**config.mk**
```make
export PLATFORM = asap7
export DESIGN_NAME = ir_queue_decoder
export DESIGN_NICKNAME = d
export VERILOG_FILES = /design/src/rtl/ir_queue_decoder.sv
export SDC_FILE = /design/constraint.sdc
export NUM_CORES = 1
export LEC_CHECK = 0
export BUFFER_PORTS_ARGS = -buffer_cell BUFx4_ASAP7_75t_R
export CAP_MARGIN = 20
export CORE_ASPECT_RATIO = 2
export CORE_MARGIN = 1.2
export CORE_UTILIZATION = 50
export CORNER = BC
export CTS_BUF_LIST = BUFx4_ASAP7_75t_R BUFx8_ASAP7_75t_R
export CTS_CLUSTER_DIAMETER = 50
export CTS_CLUSTER_SIZE = 16
export DETAILED_ROUTE_END_ITERATION = 8
export PLACE_DENSITY = 0.71
export RECOVER_POWER = 25
export SLEW_MARGIN = 25
export SYNTH_ARGS = -nofsm -noshare
export SYNTH_HDL_FRONTEND = slang
export SYNTH_SLANG_ARGS = --single-unit
export TNS_END_PERCENT = 1
```
**constraint.sdc**
```tcl
# times in ps, capacitances in fF
create_clock -name clk -period 210 [get_ports clk]
set_clock_uncertainty 15 [all_clocks]
set_input_delay 10.5 -clock clk [delete_from_list [all_inputs] [get_ports clk]]
set_output_delay 10.5 -clock clk [all_outputs]
set_load 0.5 [all_outputs]
```
**src/rtl/ir_queue_decoder.sv**
```systemverilog
// Instruction register with prefetch FIFO and one-hot opcode decoder.
// It supports a HALT state with resume, illegal-opcode flagging and flush.
module ir_queue_decoder #(
  parameter int DATA_W  = 8,
  parameter int OPC_W   = 3,
  parameter int NUM_OPS = 7,
  parameter int DEPTH   = 4
) (
  input  logic                      clk,
  input  logic                      rst,
  input  logic [DATA_W-1:0]         instr_in,
  input  logic                      instr_valid,
  output logic                      instr_ready,
  input  logic                      flush,
  input  logic                      next,
  input  logic                      resume,
  output logic                      dec_valid,
  output logic [NUM_OPS-1:0]        op_onehot,
  output logic [DATA_W-OPC_W-1:0]   operand,
  output logic                      illegal,
  output logic                      halted,
  output logic [$clog2(DEPTH):0]    level
);

  localparam int PTR_W = $clog2(DEPTH);
  localparam int LVL_W = PTR_W + 1;
  localparam logic [OPC_W-1:0] HALT_OPC = OPC_W'(NUM_OPS - 1);

  typedef enum logic {RUN, HALTED} state_t;

  state_t            state;
  logic [DATA_W-1:0] mem [DEPTH];
  logic [PTR_W-1:0]  wr_ptr, rd_ptr;
  logic [DATA_W-1:0] ir;
  logic [DATA_W-1:0] head;
  logic              push, pop, halt_now, retire;

  function automatic logic [NUM_OPS-1:0] decode(input logic [OPC_W-1:0] opc);
    logic [NUM_OPS-1:0] v;
    v = '0;
    for (int k = 0; k < NUM_OPS; k++) v[k] = (opc == OPC_W'(k));
    return v;
  endfunction

  assign head        = mem[rd_ptr];
  assign instr_ready = (level < LVL_W'(DEPTH));
  assign push        = instr_valid && instr_ready && !flush;
  assign halt_now    = (state == RUN) && dec_valid && next && (ir[OPC_W-1:0] == HALT_OPC);
  // The halting cycle must not reload the IR, so it blocks the pop.
  assign pop         = (state == RUN) && (level != '0) && (!dec_valid || next) && !halt_now;
  assign retire      = (state == RUN) && dec_valid && next;
  assign operand     = ir[DATA_W-1:OPC_W];
  assign halted      = (state == HALTED);

  // NOTE: FIFO storage has no reset; pointers and level alone define validity.
  always_ff @(posedge clk) begin
    if (push) mem[wr_ptr] <= instr_in;
  end

  // NOTE: all state below uses non-blocking assignments so every register samples pre-edge values.
  always_ff @(posedge clk) begin
    if (rst) begin
      wr_ptr    <= '0;
      rd_ptr    <= '0;
      level     <= '0;
      ir        <= '0;
      dec_valid <= 1'b0;
      op_onehot <= '0;
      illegal   <= 1'b0;
      state     <= RUN;
    end else if (flush) begin
      wr_ptr    <= '0;
      rd_ptr    <= '0;
      level     <= '0;
      dec_valid <= 1'b0;
      op_onehot <= '0;
      illegal   <= 1'b0;
    end else begin
      if (push) wr_ptr <= wr_ptr + 1'b1;
      if (pop)  rd_ptr <= rd_ptr + 1'b1;
      case ({push, pop})
        2'b10:   level <= level + 1'b1;
        2'b01:   level <= level - 1'b1;
        default: level <= level;
      endcase

      // Decode alongside the IR load so the control vector lines up with the IR.
      if (pop) begin
        ir        <= head;
        dec_valid <= 1'b1;
        op_onehot <= decode(head[OPC_W-1:0]);
        illegal   <= (32'(head[OPC_W-1:0]) >= 32'(NUM_OPS));
      end else if (retire) begin
        dec_valid <= 1'b0;
        op_onehot <= '0;
        illegal   <= 1'b0;
      end

      if (halt_now)
        state <= HALTED;
      else if (state == HALTED && resume)
        state <= RUN;
    end
  end

endmodule

```
==> run_results.csv, run 1 <==
group,metric,value,unit
place,gp_congestion,0.520,
timing,worst_pin_slew,63.5,ps
power_and_ir_drop,power.density,21400,nW/um^2
logic_synthesis,synth_flop_cell,"DFFHQNx1",
critical_path,cp.required,228,ps
critical_path,worstSetupStartpointType,"register",
timing,fin_crit,202,ps
logic_synthesis,synth_comb_area_leader,"simple AND/OR/NAND/NOR gates",
finish,area_growth,24.2,%
critical_path,rrSetupSlack,8,ps
routing,drc_errors,0,
critical_path,cp-endpoint,"op_onehot[5]$_SDFFE_PP0P_",
routing,ant_nets,0,
logic_synthesis,syn_area,40.7,sq um
logic_synthesis,synthXorXnorAreaFrac,0.0158,
finish,drive_gt1_frac,0.480,
outcome,status,"finished, final reports clean",
place,post-dp-hpwl,535,um
logic_synthesis,yosysUniqueCellTypes,31,
timing,whs,2.18,ps
floorplan,die_area,133,sq um
finish,fin_util,0.644,
clock_network,cts_sinks,59,
timing,timing.final.hold_violations,0,
power_and_ir_drop,power_frac_comb,0.198,
logic_synthesis,syn_avg_cell_area,0.133,sq um
routing,drt_iter0_drc,24,
critical_path,crit_type,"register to register",
power_and_ir_drop,intPower,812,uW
clock_network,clkLatencyLatePin,45,ps
clock_network,clk_pin_slew,14,ps
clock_network,cts_buffer_depth,2,
clock_network,cts_buffers,9,
power_and_ir_drop,pwr-share-seq,0.477,
run,cap_violations,0,
routing,totalWireLength,733,um
floorplan,start_util,0.518,
clock_network,cts_tree,"built",
critical_path,r2r_end,"op_onehot[5]$_SDFFE_PP0P_",
finish,multi_input_area,18.9,sq um
timing,min_period_over_period,0.962,
routing,num_vias,2772,
timing,setup_viol,0,
global_routing,grt_max_degree,21,
power_and_ir_drop,switchingPower,267,uW
floorplan,placementRows,46,
global_routing,grt_pass1_wl,1240,um
power_and_ir_drop,p_sw_frac,0.248,
floorplan,die_x,8.78,um
finish,register_area,17.2,sq um
logic_synthesis,synth-async-reset-ratio,0,
critical_path,cp_max_fo,8,
floorplan,dieHeight,15.2,um
routing,vias_per_cell,5.73,
routing,drt-pass1-iter-count,2,
logic_synthesis,syn_inst,307,
finish,num-fill-cells,440,
finish,final_nets,401,
logic_synthesis,synth_simple_gate_area_frac,0.232,
logic_synthesis,synth_compound_area_frac,0.217,
logic_synthesis,ys_seq_area_frac,0.423,
clock_network,root_buffer,"BUFx4",
power_and_ir_drop,leakagePower,33.4,nW
global_routing,grt_use_total,0.0730,
power_and_ir_drop,totalPowerFinal,1.08,mW
power_and_ir_drop,max-vdd-ir-drop,0.00440,V
logic_synthesis,synthAdderAreaFrac,0,
timing,fin_setup_tns,0,ps
logic_synthesis,ys_warn_count,1,
critical_path,reg2reg_depth,6,
clock_network,cts_max_level,3,
floorplan,core_area,78.5,sq um
timing,maxSlewHeadroom,0.802,
global_routing,gr-total-overflow,0,
critical_path,cp-end-kind,"register",
clock_network,cts_setup_buffers,0,
timing,max_freq,4950,MHz
power_and_ir_drop,p_clk_frac,0.325,
logic_synthesis,syn_nets,321,
place,port_buffers,32,
worst_hold_path,hold_path_class,"input port to register",
critical_path,crit_arrival,220,ps
global_routing,grt_pass1_vias,2805,
routing,avgRoutedWirePerCell,1.51,um
worst_hold_path,hp-start,"flush",
timing,setup_ws,8.08,ps
place,place_ws,6.54,ps
timing,slew_violations,0,
floorplan,ios,33,
logic_synthesis,ys_ff_latch,59,
finish,n_antenna_cell,0,
timing,rsz0062_at_grt,"false",
==> cell families after synthesis <==
kind of cell	count (synthesis)
AO/OA/AOI/OAI	80
flip-flops	59
XOR/XNOR	4
AND/OR/NAND/NOR	101
buffers and inverters	63
==> power groups by stage <==
stage	logic, mW	clock network (mW)	registers (mW)
final	0.213	0.351	0.515
after global routing	0.224	0.365	0.517
after CTS	0.214	0.355	0.515
after detailed placement	0.189	0	0.530
after global placement	0.188	0	0.529
after floorplan	0.158	0	0.527
==> through the flow <==
stage	cells	instance area, sq um
2_1_floorplan	307	40.7
3_3_place_gp	423	45.4
3_5_place_dp	423	45.4
4_1_cts	484	50.5
5_1_grt	484	50.5
6_report	484	50.5
==> sequential cells by signal, indices dropped and copies added (netlist names), named ones only <==
register and count:
dec_valid 1, halted 1, illegal 1, ir 8, level 3, mem 32
op_onehot 7, rd_ptr 2, wr_ptr 2
==> worst min path at each step <==
stage,end,slack (ps),cells after the start
detailed placement,halted$_SDFFE_PP0P_,11,2
finish,halted$_SDFFE_PP0P_,2,5
floorplan,halted$_SDFFE_PP0P_,-8,1
global placement,halted$_SDFFE_PP0P_,12,2
CTS,halted$_SDFFE_PP0P_,0.4,5
global route,halted$_SDFFE_PP0P_,2,5
==> metal layers <==
layer	global-route usage	routed length, um	vias up
M1	-	-	1177
M2	0.124	238	1463
M3	0.173	421	101
M4	0.0222	45	31
M5	0.0310	27	0
M6	0	0	0
M7	0	0	-
==> cell usage after synthesis (all sizes together) (3+ instances only) <==
| master | n | share of area |
|---|---|---|
| OR2 | 3 | 0.0065 |
| INV | 41 | 0.044 |
| OA211 | 22 | 0.063 |
| NAND2 | 53 | 0.12 |
| BUF | 22 | 0.068 |
| NOR2 | 12 | 0.032 |
| DFFHQN | 59 | 0.42 |
| OR4 | 5 | 0.013 |
| AND2 | 3 | 0.0065 |
| OA21 | 33 | 0.083 |
| OAI21 | 3 | 0.0086 |
| AOI21 | 9 | 0.026 |
| AO21 | 7 | 0.015 |
| XNOR2 | 3 | 0.012 |
| AND3 | 5 | 0.011 |
| OR3 | 17 | 0.037 |
| OA33 | 4 | 0.014 |
==> worst max-delay path: stages, from the launching register on <==
cell and delay, ps:
DFFHQNx1 50, BUFx3 24, NAND2x1 7, OA211x2 28
AO21x1 25, OR4x1 30, AOI21x1 9
==> cells in the final DEF, fill, tap and decap left out, types with 4 or more instances in the layout <==
cell and count:
AND3x1 4, AO21x1 7, AOI21x1 9, BUFx2 45, BUFx3 9, BUFx4 44
BUFx6f 5, DFFHQNx1 58, INVx1 40, NAND2x1 50, NOR2x1 8, NOR2x2 4
OA211x2 22, OA21x2 33, OA33x2 4, OR3x1 16, OR4x1 5
==> area by class of cell <==
class | count | share of cell area
timing repair buffer | 91 | 0.160
inverter | 41 | 0.0358
clock inverter | 1 | 0.00144
tap | 92 | 0.0531
clock buffer | 15 | 0.0346
sequential | 59 | 0.341
multi-input combinational | 185 | 0.374
==> what timing repair did <==
item                                    in CTS  in global routing
endpoints found under the setup margin       0                  1
resized for setup                            0                  1
endpoints found under the hold margin       51                  0
hold buffers                                45                  0
No activity file was read; power rests on OpenSTA's default activity.
==> run 2, diff against run 1 <==
--- a/config.mk
+++ b/config.mk
@@ -5,6 +5,7 @@
 export SDC_FILE = /design/constraint.sdc
 export NUM_CORES = 1
 export LEC_CHECK = 0
+export ABC_AREA = 1
 export BUFFER_PORTS_ARGS = -buffer_cell BUFx4_ASAP7_75t_R
 export CAP_MARGIN = 20
 export CORE_ASPECT_RATIO = 2
@@ -17,6 +18,7 @@
 export DETAILED_ROUTE_END_ITERATION = 8
 export PLACE_DENSITY = 0.71
 export RECOVER_POWER = 25
+export SETUP_SLACK_MARGIN = 30.0
 export SLEW_MARGIN = 25
 export SYNTH_ARGS = -nofsm -noshare
 export SYNTH_HDL_FRONTEND = slang
==> run 2 against run 1 <==
  * The flow now finishes with violations (hold timing)
  * Synthesized cell count up 3.9%
  * Final cell count rose by 3.3%
  * Count of clock-buffer cells in the layout down 2
  * First-iteration DRC count is 83% higher
  * Worst setup slack better by 8.9 ps
  * Non-clock buffer count shrank 4
  * Sequential power increased by 2%
  * Power is 1.2% lower
  * Sequential cell count unchanged
  * Register-to-register slack better by 9 ps
  * Largest cell class unchanged
  * Highest routed layer unchanged
==> run_results.csv, run 2 <==
group,metric,value,unit
timing,timing.final.hold_violations,3,
critical_path,crit_arrival,215,ps
logic_synthesis,syn_inst,319,
floorplan,die_area,135,sq um
global_routing,grt_use_total,0.0685,
logic_synthesis,synth_top_area_cell,"DFFHQNx1",
clock_network,clk_pin_slew,15,ps
routing,drc_errors,0,
global_routing,grt_max_degree,18,
floorplan,ios,33,
floorplan,die_x,8.84,um
critical_path,cp-end-kind,"register",
finish,area_growth,25.4,%
global_routing,grt_pass1_vias,2666,
finish,final_nets,416,
finish,stdcell_count,500,
clock_network,cts_tree,"built",
finish,top_regs,"mem x32, ir x8, op_onehot x7",
outcome,violations,"hold timing",
timing,maxSlewHeadroom,0.801,
timing,setup_viol,0,
timing,slew_violations,0,
finish,final_common_cell,"NOR2x1",
place,place_ws,7.94,ps
routing,totalWireLength,707,um
finish,layout_common_cells,"NOR2x1, DFFHQNx1, AO21x1, BUFx4, BUFx2",
finish,n_antenna_cell,0,
routing,vias_per_cell,5.35,
logic_synthesis,ys_seq_area_frac,0.415,
critical_path,cp_max_fo,7,
logic_synthesis,ys_ff_latch,59,
global_routing,grt_pass1_wl,1150,um
logic_synthesis,ys_warn_count,1,
critical_path,worstSetupStartpointType,"register",
routing,avgRoutedWirePerCell,1.41,um
timing,fin_crit,193,ps
logic_synthesis,synth_most_common_cell,"NOR2x1",
place,gp_congestion,0.542,
power_and_ir_drop,totalPowerFinal,1.07,mW
finish,num-fill-cells,449,
clock_network,cts_sinks,59,
power_and_ir_drop,leakagePower,33.0,nW
outcome,status,"complete, but fails checks",
power_and_ir_drop,power.density,20500,nW/um^2
finish,drive_gt1_frac,0.360,
floorplan,dieHeight,15.3,um
clock_network,root_buffer,"BUFx4",
timing,min_period_over_period,0.919,
floorplan,core_area,80.9,sq um
timing,worst_pin_slew,63.8,ps
finish,multi_input_area,20.7,sq um
logic_synthesis,synthTopCellsByCount,"NOR2x1, DFFHQNx1, AO21x1",
clock_network,cts_buffer_depth,2,
logic_synthesis,syn_nets,333,
worst_hold_path,hold_path_class,"input port to register",
logic_synthesis,synth-async-reset-ratio,0,
power_and_ir_drop,max-vdd-ir-drop,0.00379,V
routing,drt_iter0_drc,44,
routing,ant_nets,0,
logic_synthesis,syn_avg_cell_area,0.130,sq um
floorplan,placementRows,47,
finish,top_register,"mem",
finish,register_area,17.2,sq um
finish,largest_register_ffs,32,
routing,num_vias,2674,
timing,rsz0062_at_grt,"true",
logic_synthesis,yosysUniqueCellTypes,26,
clock_network,cts_max_level,3,
critical_path,cp.required,232,ps
finish,fin_util,0.643,
clock_network,clkLatencyLatePin,45,ps
logic_synthesis,synth_flop_cell,"DFFHQNx1",
logic_synthesis,yosys-top-cells-area,"DFFHQNx1, NOR2x1, AO21x1, NAND2x1, AO21x2",
place,dp.cells,434,
logic_synthesis,synth_top_area_share,0.415,
routing,drt-pass1-iter-count,3,
timing,whs,-0.0703,ps
clock_network,cts_buffers,9,
place,post-dp-hpwl,520,um
timing,max_freq,5180,MHz
run,cap_violations,0,
place,port_buffers,32,
global_routing,gr-total-overflow,0,
critical_path,crit_type,"register to register",
timing,setup_ws,17.0,ps
logic_synthesis,syn_area,41.5,sq um
timing,fin_setup_tns,0,ps
floorplan,start_util,0.513,
==> run 2: cell types whose count changed in the layout (fill, tap and decap cells not counted), sizes merged, moves of 8 or more <==
| cell | before | now |
|---|---|---|
| AO21 | 7 | 57 |
| NAND2 | 53 | 32 |
| NOR2 | 12 | 67 |
| OA21 | 33 | 5 |
| OA211 | 22 | 1 |
| OAI21 | 3 | 11 |
| OR3 | 17 | 0 |
==> run 2: final cells by class <==
class | count | share of cell area
clock buffer | 13 | 0.0297
clock inverter | 2 | 0.00224
inverter | 34 | 0.0328
multi-input combinational | 211 | 0.399
sequential | 59 | 0.331
tap | 94 | 0.0527
timing repair buffer | 87 | 0.152
==> run 2: worst paths after layout <==
path / cells past startpoint / start / to / slack [ps]
setup reg to reg: 8 / level[2]$_SDFFE_PP0P_ / mem[1][1]$_DFFE_PP_ / 17
setup / recovery: 8 / level[2]$_SDFFE_PP0P_ / mem[1][1]$_DFFE_PP_ / 17
hold reg to reg: 1 / ir[0]$_SDFFE_PP0P_ / ir[0]$_SDFFE_PP0P_ / 30
hold / removal: 5 / resume / halted$_SDFFE_PP0P_ / -0.07
==> run 2: what timing repair did <==
action                     4_1_cts  5_1_grt
hold buffers                    33        0
hold endpoints to repair        47        0
gates cloned                     0        1
setup buffers                    2       15
pin swaps                        0       10
setup endpoints to repair       51       55
gates resized for setup          1        5
==> run 2: where the power goes <==
part | total, mW | switching (mW) | internal [mW] | leakage (nW)
registers | 0.524 | 0.0324 | 0.492 | 9.03
clock network | 0.326 | 0.146 | 0.180 | 1.28
logic | 0.217 | 0.104 | 0.113 | 22.7
==> run 2: kinds of logic after synthesis <==
logic type             share of synthesized area
and+or+nand+nor                            0.279
AOI/OAI and AO/OA                          0.217
DFF                                        0.415
buffers and inverters                     0.0893
==> run 2: metrics by stage <==
stage / cell area (sq um) / hold slack (ps)
floorplan: 41.5 / -0.922
global placement: 46.0 / 13.9
detailed placement: 46.0 / 13.8
CTS: 50.4 / 0.875
global route: 52.0 / -1.21
finish: 52.0 / -0.0703
==> run 2: routing by layer <==
layer / up-vias / GRT usage / routed length, um
M1: 1187 / - / -
M2: 1382 / 0.121 / 248
M3: 82 / 0.160 / 405
M4: 23 / 0.0175 / 31
M5: 0 / 0.0295 / 22
M6: 0 / 0 / 0
M7: - / 0 / 0
==> run 2: critical path: stages, from the launching register on <==
cell	delay [ps]
DFFHQNx2	49
AND2x4	20
NAND2x2	12
INVx5	8
NAND2x1	22
NOR2x2	16
BUFx4f	19
NOR2x1	8
AO21x1	12
